==> config.mk <==
export PLATFORM = asap7
export DESIGN_NAME = ctrl_unit_fsm
export DESIGN_NICKNAME = d
export VERILOG_FILES = /design/src/rtl/ctrl_unit_fsm_pkg.sv /design/src/rtl/ctrl_unit_fsm_decode.sv /design/src/rtl/ctrl_unit_fsm.sv
export SDC_FILE = /design/constraint.sdc
export NUM_CORES = 1
export LEC_CHECK = 0
export ABC_AREA = 1
export BUFFER_PORTS_ARGS = -buffer_cell BUFx2_ASAP7_75t_R
export CAP_MARGIN = 25
export CORE_MARGIN = 0.75
export CORE_UTILIZATION = 45
export CORNER = BC
export DETAILED_ROUTE_END_ITERATION = 10
export PLACE_DENSITY = 0.9
export SYNTH_ARGS = -nofsm -noshare
export SYNTH_HDL_FRONTEND = slang
export SYNTH_SLANG_ARGS = --single-unit
==> constraint.sdc <==
# times in ps, capacitances in fF
create_clock -name CLK -period 260 [get_ports CLK]
set_input_delay 39 -clock CLK [delete_from_list [all_inputs] [get_ports CLK]]
set_output_delay 39 -clock CLK [all_outputs]
set_load 10 [all_outputs]
==> src/rtl/ctrl_unit_fsm_pkg.sv <==
// Shared definitions for the multi-cycle control unit: state encodings,
// opcode/funct/ALU codes, CTRL bit positions and the decoded control record.
package ctrl_unit_fsm_pkg;

   localparam int CTRL_W = 32;
   localparam int OPRN_W = 6;

   localparam logic [2:0] ST_FETCH     = 3'd0;
   localparam logic [2:0] ST_DECODE    = 3'd1;
   localparam logic [2:0] ST_EXECUTE   = 3'd2;
   localparam logic [2:0] ST_MEMORY    = 3'd3;
   localparam logic [2:0] ST_WRITEBACK = 3'd4;

   // Every select steers its mux to the special input when 1, e.g. pc_sel_3 -> jump
   // target, op2_sel_4 -> R2, wa_sel_2 -> r31, wa_sel_3 -> r0, wd_sel_3 -> PC+1.
   localparam int CTRL_PC_SEL_1  = 0;
   localparam int CTRL_PC_SEL_2  = 1;
   localparam int CTRL_PC_SEL_3  = 2;
   localparam int CTRL_R1_SEL_1  = 3;
   localparam int CTRL_OP1_SEL_1 = 4;
   localparam int CTRL_OP2_SEL_1 = 5;
   localparam int CTRL_OP2_SEL_2 = 6;
   localparam int CTRL_OP2_SEL_3 = 7;
   localparam int CTRL_OP2_SEL_4 = 8;
   localparam int CTRL_WA_SEL_1  = 9;
   localparam int CTRL_WA_SEL_2  = 10;
   localparam int CTRL_WA_SEL_3  = 11;
   localparam int CTRL_PC_LOAD   = 12;
   localparam int CTRL_IR_LOAD   = 13;
   localparam int CTRL_REG_R     = 14;
   localparam int CTRL_REG_W     = 15;
   localparam int CTRL_ALU_LSB   = 16;
   localparam int CTRL_MD_SEL_1  = 22;
   localparam int CTRL_SP_LOAD   = 23;
   localparam int CTRL_MA_SEL_1  = 24;
   localparam int CTRL_MA_SEL_2  = 25;
   localparam int CTRL_WD_SEL_1  = 26;
   localparam int CTRL_WD_SEL_2  = 27;
   localparam int CTRL_WD_SEL_3  = 28;

   localparam logic [5:0] OP_RTYPE = 6'h00;
   localparam logic [5:0] OP_ADDI  = 6'h08;
   localparam logic [5:0] OP_MULI  = 6'h1D;
   localparam logic [5:0] OP_ANDI  = 6'h0C;
   localparam logic [5:0] OP_ORI   = 6'h0D;
   localparam logic [5:0] OP_LUI   = 6'h0F;
   localparam logic [5:0] OP_SLTI  = 6'h0A;
   localparam logic [5:0] OP_BEQ   = 6'h04;
   localparam logic [5:0] OP_BNE   = 6'h05;
   localparam logic [5:0] OP_LW    = 6'h23;
   localparam logic [5:0] OP_SW    = 6'h2B;
   localparam logic [5:0] OP_JMP   = 6'h02;
   localparam logic [5:0] OP_JAL   = 6'h03;
   localparam logic [5:0] OP_PUSH  = 6'h1B;
   localparam logic [5:0] OP_POP   = 6'h1C;

   localparam logic [5:0] FN_ADD = 6'h20;
   localparam logic [5:0] FN_SUB = 6'h22;
   localparam logic [5:0] FN_MUL = 6'h2C;
   localparam logic [5:0] FN_AND = 6'h24;
   localparam logic [5:0] FN_OR  = 6'h25;
   localparam logic [5:0] FN_NOR = 6'h27;
   localparam logic [5:0] FN_SLT = 6'h2A;
   localparam logic [5:0] FN_SLL = 6'h01;
   localparam logic [5:0] FN_SRL = 6'h02;
   localparam logic [5:0] FN_JR  = 6'h08;

   localparam logic [OPRN_W-1:0] ALU_ADD = 6'd1;
   localparam logic [OPRN_W-1:0] ALU_SUB = 6'd2;
   localparam logic [OPRN_W-1:0] ALU_MUL = 6'd3;
   localparam logic [OPRN_W-1:0] ALU_SHR = 6'd4;
   localparam logic [OPRN_W-1:0] ALU_SHL = 6'd5;
   localparam logic [OPRN_W-1:0] ALU_AND = 6'd6;
   localparam logic [OPRN_W-1:0] ALU_OR  = 6'd7;
   localparam logic [OPRN_W-1:0] ALU_NOR = 6'd8;
   localparam logic [OPRN_W-1:0] ALU_SLT = 6'd9;

   // op2_sel[0] is op2_sel_1 ... op2_sel[3] is op2_sel_4; same indexing for wa/wd.
   typedef struct packed {
      logic              r1_sel_1;
      logic              op1_sel_1;
      logic [3:0]        op2_sel;
      logic [OPRN_W-1:0] alu_oprn;
      logic              mem_read;
      logic              mem_write;
      logic              md_sel_1;
      logic              ma_sel_1;
      logic              reg_w;
      logic [2:0]        wa_sel;
      logic [2:0]        wd_sel;
      logic              pc_sel_1;
      logic              pc_sel_3;
      logic              br_eq;
      logic              br_ne;
      logic              sp_load;
   } dec_ctrl_t;

endpackage

==> src/rtl/ctrl_unit_fsm_decode.sv <==
// Pure combinational opcode/funct decode into the per-state control record;
// unknown encodings decode to all-zero (NOP).
module ctrl_unit_fsm_decode
   import ctrl_unit_fsm_pkg::*;
(
   input  logic [5:0] opcode,
   input  logic [5:0] funct,
   output dec_ctrl_t  dec
);

   function automatic dec_ctrl_t r_alu(input logic [OPRN_W-1:0] code);
      dec_ctrl_t d;
      d          = '0;
      d.op2_sel  = 4'b1000;
      d.alu_oprn = code;
      d.reg_w    = 1'b1;
      return d;
   endfunction

   function automatic dec_ctrl_t r_shift(input logic [OPRN_W-1:0] code);
      dec_ctrl_t d;
      d          = '0;
      d.op2_sel  = 4'b0101;
      d.alu_oprn = code;
      d.reg_w    = 1'b1;
      return d;
   endfunction

   // Immediate ALU ops write rt; sext picks sign- over zero-extension.
   function automatic dec_ctrl_t i_alu(input logic [OPRN_W-1:0] code, input logic sext);
      dec_ctrl_t d;
      d          = '0;
      d.op2_sel  = {2'b00, sext, 1'b0};
      d.alu_oprn = code;
      d.reg_w    = 1'b1;
      d.wa_sel   = 3'b001;
      return d;
   endfunction

   // Opcode/funct decode
   always_comb begin
      dec = '0;
      case (opcode)
         OP_RTYPE: begin
            case (funct)
               FN_ADD:  dec = r_alu(ALU_ADD);
               FN_SUB:  dec = r_alu(ALU_SUB);
               FN_MUL:  dec = r_alu(ALU_MUL);
               FN_AND:  dec = r_alu(ALU_AND);
               FN_OR:   dec = r_alu(ALU_OR);
               FN_NOR:  dec = r_alu(ALU_NOR);
               FN_SLT:  dec = r_alu(ALU_SLT);
               FN_SLL:  dec = r_shift(ALU_SHL);
               FN_SRL:  dec = r_shift(ALU_SHR);
               FN_JR:   dec.pc_sel_1 = 1'b1;
               default: dec = '0;
            endcase
         end
         OP_ADDI: dec = i_alu(ALU_ADD, 1'b1);
         OP_MULI: dec = i_alu(ALU_MUL, 1'b1);
         OP_ANDI: dec = i_alu(ALU_AND, 1'b0);
         OP_ORI:  dec = i_alu(ALU_OR,  1'b0);
         OP_SLTI: dec = i_alu(ALU_SLT, 1'b1);
         OP_LUI: begin
            dec.reg_w  = 1'b1;
            dec.wa_sel = 3'b001;
            dec.wd_sel = 3'b010;
         end
         OP_BEQ: begin
            dec.op2_sel  = 4'b1000;
            dec.alu_oprn = ALU_SUB;
            dec.br_eq    = 1'b1;
         end
         OP_BNE: begin
            dec.op2_sel  = 4'b1000;
            dec.alu_oprn = ALU_SUB;
            dec.br_ne    = 1'b1;
         end
         OP_LW: begin
            dec          = i_alu(ALU_ADD, 1'b1);
            dec.mem_read = 1'b1;
            dec.wd_sel   = 3'b001;
         end
         OP_SW: begin
            dec.op2_sel   = 4'b0010;
            dec.alu_oprn  = ALU_ADD;
            dec.mem_write = 1'b1;
         end
         OP_JMP: dec.pc_sel_3 = 1'b1;
         OP_JAL: begin
            dec.pc_sel_3 = 1'b1;
            dec.reg_w    = 1'b1;
            dec.wa_sel   = 3'b010;
            dec.wd_sel   = 3'b100;
         end
         // Push stores r0 at SP then SP-1; pop reads at SP+1 into r0 then SP+1.
         OP_PUSH: begin
            dec.r1_sel_1  = 1'b1;
            dec.op1_sel_1 = 1'b1;
            dec.op2_sel   = 4'b0100;
            dec.alu_oprn  = ALU_SUB;
            dec.mem_write = 1'b1;
            dec.md_sel_1  = 1'b1;
            dec.ma_sel_1  = 1'b1;
            dec.sp_load   = 1'b1;
         end
         OP_POP: begin
            dec.op1_sel_1 = 1'b1;
            dec.op2_sel   = 4'b0100;
            dec.alu_oprn  = ALU_ADD;
            dec.mem_read  = 1'b1;
            dec.sp_load   = 1'b1;
            dec.reg_w     = 1'b1;
            dec.wa_sel    = 3'b100;
            dec.wd_sel    = 3'b001;
         end
         default: dec = '0;
      endcase
   end

endmodule

==> src/rtl/ctrl_unit_fsm.sv <==
// Five-state multi-cycle control unit: sequences FETCH..WRITEBACK and builds the
// datapath control word and memory strobes from the state and current IR.
module ctrl_unit_fsm
   import ctrl_unit_fsm_pkg::*;
#(
   parameter int CTRL_WIDTH = CTRL_W,
   parameter int OPRN_WIDTH = OPRN_W
)(
   input  logic                  CLK,
   input  logic                  RST,
   input  logic [31:0]           INSTRUCTION,
   input  logic                  ZERO,
   output logic [CTRL_WIDTH-1:0] CTRL,
   output logic                  READ,
   output logic                  WRITE
);

   logic [2:0]            state_r;
   logic [2:0]            state_next_s;
   logic                  zero_r;
   dec_ctrl_t             dec_s;
   logic [CTRL_WIDTH-1:0] exe_bits_s;
   logic [CTRL_WIDTH-1:0] ctrl_s;
   logic                  read_s;
   logic                  write_s;
   logic                  take_s;
   logic                  unused_ir_s;

   assign unused_ir_s = ^INSTRUCTION[25:6];

   ctrl_unit_fsm_decode u_decode (
      .opcode (INSTRUCTION[31:26]),
      .funct  (INSTRUCTION[5:0]),
      .dec    (dec_s)
   );

   // Fixed five-step sequence, no stalls or early exits
   always_comb begin
      state_next_s = ST_FETCH;
      case (state_r)
         ST_FETCH:     state_next_s = ST_DECODE;
         ST_DECODE:    state_next_s = ST_EXECUTE;
         ST_EXECUTE:   state_next_s = ST_MEMORY;
         ST_MEMORY:    state_next_s = ST_WRITEBACK;
         ST_WRITEBACK: state_next_s = ST_FETCH;
         default:      state_next_s = ST_FETCH;
      endcase
   end

   // State register
   always_ff @(posedge CLK or posedge RST) begin
      if (RST) begin
         state_r <= ST_FETCH;
      end else begin
         state_r <= state_next_s;
      end
   end

   // ALU zero flag captured at the end of EXECUTE for the WRITEBACK branch decision
   always_ff @(posedge CLK or posedge RST) begin
      if (RST) begin
         zero_r <= 1'b0;
      end else if (state_r == ST_EXECUTE) begin
         zero_r <= ZERO;
      end else begin
         zero_r <= zero_r;
      end
   end

   // Operand/ALU selects, driven in EXECUTE and held through WRITEBACK
   always_comb begin
      exe_bits_s                               = '0;
      exe_bits_s[CTRL_OP1_SEL_1]               = dec_s.op1_sel_1;
      exe_bits_s[CTRL_OP2_SEL_1]               = dec_s.op2_sel[0];
      exe_bits_s[CTRL_OP2_SEL_2]               = dec_s.op2_sel[1];
      exe_bits_s[CTRL_OP2_SEL_3]               = dec_s.op2_sel[2];
      exe_bits_s[CTRL_OP2_SEL_4]               = dec_s.op2_sel[3];
      exe_bits_s[CTRL_ALU_LSB +: OPRN_WIDTH]   = dec_s.alu_oprn;
   end

   assign take_s = (dec_s.br_eq & zero_r) | (dec_s.br_ne & ~zero_r);

   // Per-state control word and strobes
   always_comb begin
      ctrl_s  = '0;
      read_s  = 1'b0;
      write_s = 1'b0;
      case (state_r)
         ST_FETCH: begin
            read_s                = 1'b1;
            ctrl_s[CTRL_MA_SEL_2] = 1'b1;
            ctrl_s[CTRL_IR_LOAD]  = 1'b1;
         end
         ST_DECODE: begin
            ctrl_s[CTRL_REG_R]    = 1'b1;
            ctrl_s[CTRL_R1_SEL_1] = dec_s.r1_sel_1;
         end
         ST_EXECUTE: begin
            ctrl_s                = exe_bits_s;
            ctrl_s[CTRL_REG_R]    = 1'b1;
            ctrl_s[CTRL_R1_SEL_1] = dec_s.r1_sel_1;
         end
         ST_MEMORY: begin
            ctrl_s                = exe_bits_s;
            ctrl_s[CTRL_MD_SEL_1] = dec_s.md_sel_1;
            ctrl_s[CTRL_MA_SEL_1] = dec_s.ma_sel_1;
            read_s                = dec_s.mem_read;
            write_s               = dec_s.mem_write & ~dec_s.mem_read;
         end
         ST_WRITEBACK: begin
            ctrl_s                = exe_bits_s;
            ctrl_s[CTRL_PC_LOAD]  = 1'b1;
            ctrl_s[CTRL_PC_SEL_1] = dec_s.pc_sel_1;
            ctrl_s[CTRL_PC_SEL_2] = take_s;
            ctrl_s[CTRL_PC_SEL_3] = dec_s.pc_sel_3;
            ctrl_s[CTRL_REG_W]    = dec_s.reg_w;
            ctrl_s[CTRL_WA_SEL_1] = dec_s.wa_sel[0];
            ctrl_s[CTRL_WA_SEL_2] = dec_s.wa_sel[1];
            ctrl_s[CTRL_WA_SEL_3] = dec_s.wa_sel[2];
            ctrl_s[CTRL_WD_SEL_1] = dec_s.wd_sel[0];
            ctrl_s[CTRL_WD_SEL_2] = dec_s.wd_sel[1];
            ctrl_s[CTRL_WD_SEL_3] = dec_s.wd_sel[2];
            ctrl_s[CTRL_SP_LOAD]  = dec_s.sp_load;
         end
         default: begin
            ctrl_s  = '0;
            read_s  = 1'b0;
            write_s = 1'b0;
         end
      endcase
   end

   // Everything is forced quiet while reset is held, even though the state already reads FETCH
   assign CTRL  = RST ? '0   : ctrl_s;
   assign READ  = RST ? 1'b0 : read_s;
   assign WRITE = RST ? 1'b0 : write_s;

endmodule
## Yosys cells after proc, flatten, opt, wreduce, memory -nomap -nowiden

Cells that the tools add are included.

| word-level totals | value |
|---|---|
| input bits | 35 |
| output and inout port bits | 34 |
| flip-flop bits (word level) | 4 |
| logic and storage cells | 74 |

| cells by class | value |
|---|---|
| equal/unequal tests | 28 |
| bitwise gates (word level) | 6 |
| reductions and logical operators | 11 |
| mux-type cells | 27 |

Operator list:

| operator | count |
|---|---|
| 21-bit case mux with 9 select lines | 1 |
| 10-bit case mux with 9 select lines | 1 |
| 6-bit == test (second input constant) | 9 |
| 7-bit case mux with 6 select lines | 1 |
| 6-bit by 4-bit == test with 1-bit output (second input constant) | 6 |
| 32-bit 2-to-1 mux | 1 |
| 10-bit case mux with 3 select lines | 1 |
| 6-bit by 2-bit == test with 1-bit output (second input constant) | 3 |
| 6-bit by 5-bit == test with 1-bit output (second input constant) | 3 |
| 9-bit case mux with 2 select lines | 1 |
| 2-bit OR reduction | 7 |
| 6-bit by 3-bit == test with 1-bit output (second input constant) | 2 |
| 1-bit 2-to-1 mux | 12 |
| 3-bit case mux with 4 select lines | 1 |
| 1-bit case mux with 2 select lines | 5 |
| 3-bit by 2-bit == test with 1-bit output (second input constant) | 2 |
| 6-bit by 1-bit == test with 1-bit output (second input constant) | 1 |
| 6-bit logical NOT | 1 |
| 3-bit 2-to-1 mux | 2 |
| 5-bit OR reduction | 1 |
| 2-bit case mux with 2 select lines | 1 |
| 1-bit AND | 3 |
| 3-bit by 1-bit == test with 1-bit output (second input constant) | 1 |
| 3-bit == test (second input constant) | 1 |
| 4 further kinds | 5 |

## Logic depth before layout (Yosys ltp)

Gate-level depths: netlist of run 1.

| depth | value |
|---|---|
| depth after elaboration | 7 |
| mapped depth | 9 |
| depth with buffers taken out | 9 |

## Hierarchy

Synthesis of run 1 repeated with hierarchy kept, for this count alone.

| second synthesis, totals | value |
|---|---|
| cell total of the unflattened synthesis | 200 |
| area total of the unflattened synthesis | 19.683 um^2 |

Modules (own cells, without submodules):

| module | cells each | seq. area each (um^2) | times used | area an instance (um^2) |
|---|---|---|---|---|
| ctrl_unit_fsm_decode | 114 | 0.000 | 1 | 10.848 |
| ctrl_unit_fsm | 86 | 1.516 | 1 | 8.835 |

## Worst setup path before layout of run 1

Ideal clock, no wire load.

| timing path | value |
|---|---|
| path type | register to output |
| start | register state_r[2] |
| end | output port CTRL[26] |
| arrival | 205.7 ps |
| buffers on the path | 0 |
| stages on the path, launching flop included | 7 |
| required time | 221.0 ps |
| setup slack | 15.3 ps |
| cell sequence | DFFASRHQNx1 > INVx1 > NAND2x1 > NOR2x1 > INVx1 > AO21x1 > NOR2x1 |

| on the way | value |
|---|---|
| longest elaborated chain between the ends | 3 |

Ends and longest elaborated chain:

| what | RTL line | RTL |
|---|---|---|
| start: declaration | ctrl_unit_fsm.sv:18 | `logic [2:0] state_r;` |
| start signal: assignment | ctrl_unit_fsm.sv:55 | `state_r <= state_next_s;` |
| 3-bit == test | -- |  |
| 3-bit 2-to-1 mux | ctrl_unit_fsm.sv:88 | `case (state_r)` |
| 32-bit 2-to-1 mux | ctrl_unit_fsm.sv:134 | `assign CTRL = RST ? '0 : ctrl_s;` |
| end: declaration | ctrl_unit_fsm.sv:13 | `output logic [CTRL_WIDTH-1:0] CTRL,` |

Every way passes these cells.

## Final worst setup path of run 1

| timing path | value |
|---|---|
| start | register state_r[1] |
| end | output port CTRL[8] |

| on the way | value |
|---|---|
| longest elaborated chain between the ends | 4 |
| elaborated cells between the ends (all ways) | 6 |
| classes of those cells | eq/ne: 3; mux: 2; reduce/logical: 1 |

Ends and longest elaborated chain:

| what | RTL line |
|---|---|
| 3-bit by 2-bit == test with 1-bit output | ctrl_unit_fsm.sv:88 |
| 2-bit OR reduction (no line) | -- |
| 9-bit case mux with 2 select lines (*) | ctrl_unit_fsm.sv:88 |
| 32-bit 2-to-1 mux (*) | ctrl_unit_fsm.sv:134 |

Mark *: on every way between the ends. The rest lies on a longest branch, timed or not.

==> results.toml, run 1 <==
[finish]
drive_above_1_share_pct = 37.3
syn_to_final_growth_pct = 28.7
antenna_cells = 0
final_common_cell = "BUFx2"
final_cell_mix = "46 x BUFx2, 29 x NOR2x1, 23 x INVx1"
final_nets = 241

[setup_path]
worstSetupStartpointType = "register"
rr_worst_depth = 4
critPathBufInv = 1
critPathMaxStageDelay_ps = 49
worst_ep_arrival_time_ps = 209
cp_slowest_cell = "DFFASRHQNx1"
critPathRequiredTime_ps = 221
regToRegStartpoint = "state_r[2]"
endpoint_kind = "primary output"
reg2reg_slack_ps = 144
critPathTopFamily = "simple AND/OR/NAND/NOR gates"
crit_type = "register to primary output"
r2r_end = "zero_r"
crit_chain = "AND2x2 -> NAND2x1 -> OA21x2 -> AOI21x1 -> NAND2x2 -> NOR2x2 -> BUFx2"
crit_fanout = 6

[sta]
slew-limit-headroom_pct = 87.9
tns_ps = 0
worst_pin_slew_ps = 38.8
finClkSkew_ps = 0.917
setup_viol = 0
finalMaxSlewViolations = 0
clock.fmax_mhz = 4040
rsz0062_at_grt = "false"
finalCritPeriodShare_pct = 95.3
hold_viol_final = 0
period_needed_ps = 248

[global_route]
grt_util_all_layers_pct = 7.18
grt_remaining_overflow = 0
grt_pass1_wl_um = 497
grt_start_max_net_pins = 12
grt_pass1_vias = 1309

[floorplan]
die_area_um2 = 54.1
die_y_um = 7.35
fp-row-count = 21
die_x_um = 7.35
ios = 69
start_util_pct = 46.6
coreArea_um2 = 33.1

[synthesis]
synth-xor-area-share_pct = 1.04
synth_cell_type_count = 26
synth-simple-area-share_pct = 61.2
yosysWarnings = 1
synth-compound-area-share_pct = 14.6
avgSynthCellArea_um2 = 0.0982
synth_fa_ha_area_share_pct = 0
postSynthCellCount = 157
netlist_area_um2 = 15.4
synth_comb_area_leader = "simple AND/OR/NAND/NOR gates"
ys_ff_latch = 4
ys_seq_area_share_pct = 9.84

[clocking]
cts_sinks = 4
cts_buffer_depth = 2
numCtsBuffers = 3
clock_latency_ps = 25
cts_resized = 0
clk_pin_slew_ps = 7
h-tree-depth = 1
cts_tree = "done"
cts_root_buf = "BUFx2"

[power]
irDropWorstVdd_v = 0.00359
p_leak_nw = 12.3
power.density_nw_per_um2 = 4780
finalPower_mw = 0.0948

[detailed_routing]
vias_per_cell = 5.67
drt_first_pass_iters = 2
avgRoutedWirePerCell_um = 1.20
antenna_left = 0
vias = 1395
wl_um = 296
initialDrtViolationCount = 5
drc_errors = 0

[place]
gp_congestion = 0.471
dp_hpwl_um = 275
portBuffers = 43

[min_path]
hold_class = "input port to asynchronous set/reset pin"

[flow_run]
cap_violations = 0

[outcome]
status = "finished clean"
[worst max-delay path by stage]
stage,from,endpoint,slack [ps],cells after the start
after floorplan,state_r[2],CTRL[26],15,6
after global placement,INSTRUCTION[27],CTRL[17],13,10
after detailed placement,INSTRUCTION[27],CTRL[17],12,10
after CTS,state_r[2],CTRL[8],9,7
after global routing,state_r[1],CTRL[8],2,7
final,state_r[1],CTRL[8],12,7
[power breakdown]
group | internal (mW) | total [mW] | switching (mW)
combinational | 0.0160 | 0.0540 | 0.0380
sequential | 0.0165 | 0.0167 | 0.000271
clock | 0.0152 | 0.0241 | 0.00895
[repair_timing]
action | 4_1_cts | 5_1_grt
setup endpoints to repair | 0 | 1
hold buffers | 0 | 0
setup buffers | 0 | 1
hold endpoints to repair | 0 | 0
[per-stage QoR]
stage	worst slack (ps)	utilization, %	hold WS (ps)	cells	cell area, um2
after floorplan	15.3	-	36.8	164	15.7
after global placement	12.9	59.0	51.8	242	19.5
after detailed placement	11.7	59.0	52.1	242	19.5
after CTS	8.61	59.7	23.2	245	19.7
after global routing	1.82	60.0	22.9	246	19.8
final	12.2	60.0	23.2	246	19.8
[final cells by class]
class                      instances  area (um2)
fill                             207        13.2
multi-input combinational        115        11.8
timing repair buffer              46        3.40
sequential                         4        1.52
inverter                          27        1.24
tap                               42        1.22
tie                                9       0.394
clock buffer                       3       0.219
[cell families (layout without fill, tap and decap cells)]
group | count (synthesis) | after routing
DFF | 4 | 4
xor gates and xnor gates | 1 | 1
other | 2 | 9
AOI/OAI and AO/OA | 21 | 21
and+or+nand+nor | 93 | 93
buffers and inverters | 36 | 76
[cell usage after synthesis]
cell type	count	area (um2)
NOR2x1	29	2.54
INVx1	23	1.01
NAND2x1	17	1.49
AND3x1	13	1.14
AND2x2	12	1.05
NAND3x1	9	1.44
AOI21x1	8	0.933
BUFx2	8	0.583
AO21x1	6	0.525
DFFASRHQNx1	4	1.52
INVx2	4	0.233
NOR3x1	4	0.642
NAND2x2	3	0.437
OA21x2	3	0.306
OAI21x1	3	0.350
AND2x4	1	0.146
AND4x2	1	0.117
AND5x1	1	0.117
AO22x1	1	0.131
BUFx6f	1	0.146
NOR2x2	1	0.146
OR2x2	1	0.0875
OR3x1	1	0.0875
TIEHIx1	1	0.0437
TIELOx1	1	0.0437
XNOR2x2	1	0.160
[sequential cells by signal, indices dropped and copies added (netlist names)]
| signal | flops |
|---|---|
| state_r | 3 |
| zero_r | 1 |
[layer usage]
metal / wire length, um / part of all wire (%) / track usage, %
M2: 106 / 36 / 15.3
M3: 145 / 49 / 15.3
M4: 23 / 7.8 / 1.78
M5: 21 / 7.1 / 2.47
M6: 0 / 0 / 0
M7: 0 / 0 / 0
No activity file was read; power rests on OpenSTA's default activity.
==> run 2, diff against run 1 <==
Settings changed: CELL_PAD_IN_SITES_DETAIL_PLACEMENT set to 1, CELL_PAD_IN_SITES_GLOBAL_PLACEMENT set to 1, CORE_UTILIZATION 45 to 34, GPL_TIMING_DRIVEN set to 0, PLACE_DENSITY 0.9 to 0.95, TNS_END_PERCENT set to 1.
==> run 2 against run 1 <==
  * Highest routed layer unchanged
  * Critical endpoint unchanged
  * Register-to-register slack gained 3 ps
  * Worst setup slack lost 10 ps
  * Global-route usage shrank 0.56 points
  * Total power grew 3.1%
==> results.toml, run 2 (synthesis gave the netlist of run 1 again) <==
[outcome]
status = "finished clean"

[place]
portBuffers = 42
gp_congestion = 0.499
placed_cell_area_um2 = 20.2
dp.cells = 254
dp_hpwl_um = 327

[detailed_routing]
vias = 1478
vias_per_cell = 5.73
wl_um = 365
drc_errors = 0
avgRoutedWirePerCell_um = 1.41
antenna_left = 0
initialDrtViolationCount = 0
drt_first_pass_iters = 1

[setup_path]
crit_type = "register to primary output"
critPathRequiredTime_ps = 221
critPathMaxStageDelay_ps = 50
reg2reg_slack_ps = 146
worstSetupStartpointType = "register"
worst_ep_arrival_time_ps = 219
cp_slowest_cell = "DFFASRHQNx1"
crit_chain = "AND2x2 -> NAND2x1 -> OA21x2 -> AOI21x1 -> NAND2x2 -> NOR2x2 -> BUFx2"
crit_fanout = 6
regToRegStartpoint = "state_r[2]"
cp-startpoint = "state_r[1]"
endpoint_kind = "primary output"

[floorplan]
start_util_pct = 35.5
die_y_um = 8.23
coreArea_um2 = 43.4
ios = 69
die_x_um = 8.23
die_area_um2 = 67.8
fp-row-count = 24

[min_path]
hold_class = "input port to asynchronous set/reset pin"

[power]
p_leak_nw = 13.0
irDropWorstVdd_v = 0.00116
power.density_nw_per_um2 = 4740

[finish]
top_register = "state_r"
top_regs = "state_r: 3 flops, zero_r: 1 flops"
final_common_cell = "BUFx2"
antenna_cells = 0
fin_cells = 258
final_cell_mix = "48 x BUFx2, 28 x NOR2x1, 23 x INVx1"
design_area_um2 = 20.6
syn_to_final_growth_pct = 33.8
nFillCells = 371
drive_above_1_share_pct = 39.5
largest_reg_flops = 3
final_nets = 247

[clocking]
cts_root_buf = "BUFx2"
cts_buffer_depth = 2
numCtsBuffers = 3
h-tree-depth = 1
clk_pin_slew_ps = 8
clock_latency_ps = 25
cts_tree = "done"
cts_sinks = 4

[sta]
worst_pin_slew_ps = 42.0
period_needed_ps = 258
hold_viol_final = 0
tns_ps = 0
setup_viol = 0
finalCritPeriodShare_pct = 99.3
finClkSkew_ps = 0.922
rsz0062_at_grt = "true"
finalMaxSlewViolations = 0
slew-limit-headroom_pct = 86.9
clock.fmax_mhz = 3870

[global_route]
grt_pass1_vias = 1433
grt_start_max_net_pins = 12
grt_remaining_overflow = 0
grt_pass1_wl_um = 585
grt_util_all_layers_pct = 6.62

[flow_run]
cap_violations = 0
[run 2: per-layer routing]
| metal | global-route usage [%] | vias to the layer above | routed length [um] |
|---|---|---|---|
| M7 | 0 | - | 0 |
| M1 | - | 584 | - |
| M4 | 1.29 | 34 | 23 |
| M2 | 13.2 | 785 | 133 |
| M5 | 2.72 | 0 | 24 |
| M6 | 0 | 0 | 0 |
| M3 | 14.6 | 75 | 184 |
[run 2: worst paths after layout]
| kind | depth (start not counted) | endpoint |
|---|---|---|
| worst max-delay path | 7 | CTRL[8] |
| worst min-delay path | 2 | state_r[1] |
| worst max register to register | 4 | zero_r |
| worst min register to register | 1 | state_r[0] |
| max in group asynchronous | 2 | state_r[2] |
| min in group CLK | 2 | zero_r |
[run 2: area by class of cell]
class	instances	area, um2	share of cell area, %
Multi-Input combinational cell	115	11.9	57.7
Timing Repair Buffer	43	3.22	15.6
Sequential cell	4	1.52	7.36
Tap cell	48	1.40	6.79
Inverter	27	1.24	6.01
Buffer	9	0.729	3.54
Tie cell	9	0.394	1.91
Clock buffer	3	0.219	1.06
[run 2: metrics by stage]
stage	setup WS (ps)	util, %	hold slack [ps]	power (mW)
CTS	1.75	47.0	23.4	0.0975
global route	-3.89	47.5	24.9	0.102
detailed placement	6.73	46.5	52.9	0.0732
global placement	10.4	46.5	52.4	0.0725
finish	1.92	47.5	24.8	0.0978
floorplan	15.3	-	36.8	0.0604
[run 2: repair_timing]
action,CTS,global route
hold buffers,0,0
setup endpoints to repair,0,8
gates resized for setup,0,6
setup buffers,0,1
[run 2: power by group]
part / switching [mW] / internal (mW)
Clock: 0.00938 / 0.0152
Sequential: 0.000280 / 0.0164
Combinational: 0.0389 / 0.0176
[run 2: critical path, delay by kind of cell (launching register included)]
kind	cells	cell delay, ps
AND/OR/NAND/NOR	4	78
flip-flops	1	50
AO/OA/AOI/OAI	2	36
buffers and inverters	1	27
==> run 3, diff against run 2 <==
Settings changed: CELL_PAD_IN_SITES_DETAIL_PLACEMENT 1 to unset, CELL_PAD_IN_SITES_GLOBAL_PLACEMENT 1 to unset, CORE_UTILIZATION 34 to 45, CTS_CLUSTER_DIAMETER set to 8, PLACE_DENSITY 0.95 to 0.9.
Clock period 260 ps to 281 ps, I/O delays scaled along.
==> run 3 against run 2 <==
  * Clock skew fell by 0.050 ps
  * Critical path depth did not move
  * Die area fell by 20%
  * Global-route usage rose by 0.79 points
  * Clock-buffer cell count did not move
  * Clock power fell by 8.9%
  * Non-clock buffer count fell by 1
  * Largest cell class unchanged
  * Highest routed layer unchanged
==> results.toml, run 3 (synthesis gave the netlist of run 1 again) <==
[detailed_routing]
avgRoutedWirePerCell_um = 1.18
drt_first_pass_iters = 3
vias_per_cell = 5.45
m4WireLength_um = 25
wl_m2_um = 109
drc_errors = 0
wl_um = 297
wl_m3_um = 132
antenna_left = 0
vias = 1369
initialDrtViolationCount = 31
highest_layer = "M5"

[clocking]
cts_tree = "done"
cts_sinks = 4
clock_latency_ps = 25
numCtsBuffers = 3
cts_root_buf = "BUFx2"
cts_resized = 0
h-tree-depth = 1
cts_setup_buffers = 0
cts_buffer_depth = 2
holdBufCountCts = 0
clk_pin_slew_ps = 7

[setup_path]
endpoint_kind = "primary output"
crit_fanout = 7
cp-startpoint = "state_r[2]"
crit_type = "register to primary output"
worstSetupStartpointType = "register"
regToRegStartpoint = "state_r[1]"
critPathRequiredTime_ps = 239
r2r_end = "zero_r"
rr_worst_depth = 4
reg2reg_slack_ps = 169
worst_ep_arrival_time_ps = 217

[finish]
drive_above_1_share_pct = 38.8
top_regs = "state_r: 3 flops, zero_r: 1 flops"
top_register = "state_r"
final_common_cell = "BUFx2"
final_cell_mix = "53 x BUFx2, 29 x NOR2x1, 23 x INVx1"
nFillCells = 190
syn_to_final_growth_pct = 31.2
antenna_cells = 0
largest_reg_flops = 3
final_nets = 246

[global_route]
grt_start_max_net_pins = 12
grt_pass1_vias = 1338
grt_util_all_layers_pct = 7.40
grt_remaining_overflow = 0
grt_pass1_wl_um = 521

[power]
power.density_nw_per_um2 = 4420
p_seq_share_pct = 17.3
internal_power_mw = 0.0454
pwr-share-clk_pct = 25.1
irDropWorstVdd_v = 0.00293
p_comb_share_pct = 57.6
sw_frac_of_total_pct = 49.3
p_leak_nw = 12.6
switchingPower_mw = 0.0441

[floorplan]
start_util_pct = 46.6
coreArea_um2 = 33.1
die_y_um = 7.35
die_area_um2 = 54.1
die_x_um = 7.35
ios = 69
fp-row-count = 21

[sta]
hold_viol_final = 0
worst_pin_slew_ps = 41.2
tns_ps = 0
clock.fmax_mhz = 3860
period_needed_ps = 259
finClkSkew_ps = 0.872
slew-limit-headroom_pct = 87.1
finalMaxSlewViolations = 0
setup_viol = 0
rsz0062_at_grt = "false"
fin_worst_hold_slack_ps = 26.0
finalCritPeriodShare_pct = 92.1

[flow_run]
cap_violations = 0

[place]
dp_hpwl_um = 269
portBuffers = 42
gp_congestion = 0.472

[outcome]
status = "finished clean"

[min_path]
hold_class = "input port to asynchronous set/reset pin"
[run 3: layer usage]
metal | global-route usage [%] | up-vias
M1 | - | 582
M2 | 16.0 | 673
M3 | 14.8 | 79
M4 | 1.62 | 35
M5 | 3.83 | 0
M6 | 0 | 0
M7 | 0 | -
[run 3: how the worst max path moves through the flow]
stage / end / slack [ps] / depth (start not counted)
3_5_place_dp: CTRL[16] / 25 / 10
3_3_place_gp: CTRL[17] / 27 / 9
5_1_grt: CTRL[26] / 11 / 7
4_1_cts: CTRL[26] / 22 / 7
6_report: CTRL[26] / 22 / 7
2_1_floorplan: CTRL[26] / 33 / 6
[run 3: critical path, stage by stage (launching register included)]
cell         delay, ps
DFFASRHQNx1         51
INVx1               19
NAND2x1             21
NOR2x1              23
INVx1               20
AO21x1              19
NOR2x1               9
BUFx2               26
[run 3: power groups by stage]
| stage | clock [mW] | combinational [mW] | sequential, mW |
|---|---|---|---|
| 6_report | 0.0224 | 0.0516 | 0.0155 |
| 5_1_grt | 0.0239 | 0.0541 | 0.0155 |
| 4_1_cts | 0.0225 | 0.0516 | 0.0155 |
| 3_5_place_dp | 0 | 0.0516 | 0.0157 |
| 3_3_place_gp | 0 | 0.0511 | 0.0157 |
| 2_1_floorplan | 0 | 0.0403 | 0.0156 |
[run 3: area by class of cell]
type                       instances  area [um2]  area share [%]
buffer                             9       0.729            3.60
clock buffer                       3       0.219            1.08
inverter                          27        1.24            6.13
multi-input combinational        115        11.8            58.5
sequential                         4        1.52            7.50
tap                               42        1.22            6.06
tie                                9       0.394            1.95
timing repair buffer              42        3.06            15.1
[run 3: stage by stage]
stage,instance area [um2],worst slack [ps],util (%),total power [mW],cells
floorplan,15.7,33.2,-,0.0559,164
global route,20.2,10.9,61.2,0.0935,251
finish,20.2,22.1,61.2,0.0895,251
global placement,20.0,27.0,60.5,0.0668,248
CTS,20.2,21.8,61.2,0.0896,251
detailed placement,20.0,25.0,60.5,0.0673,248
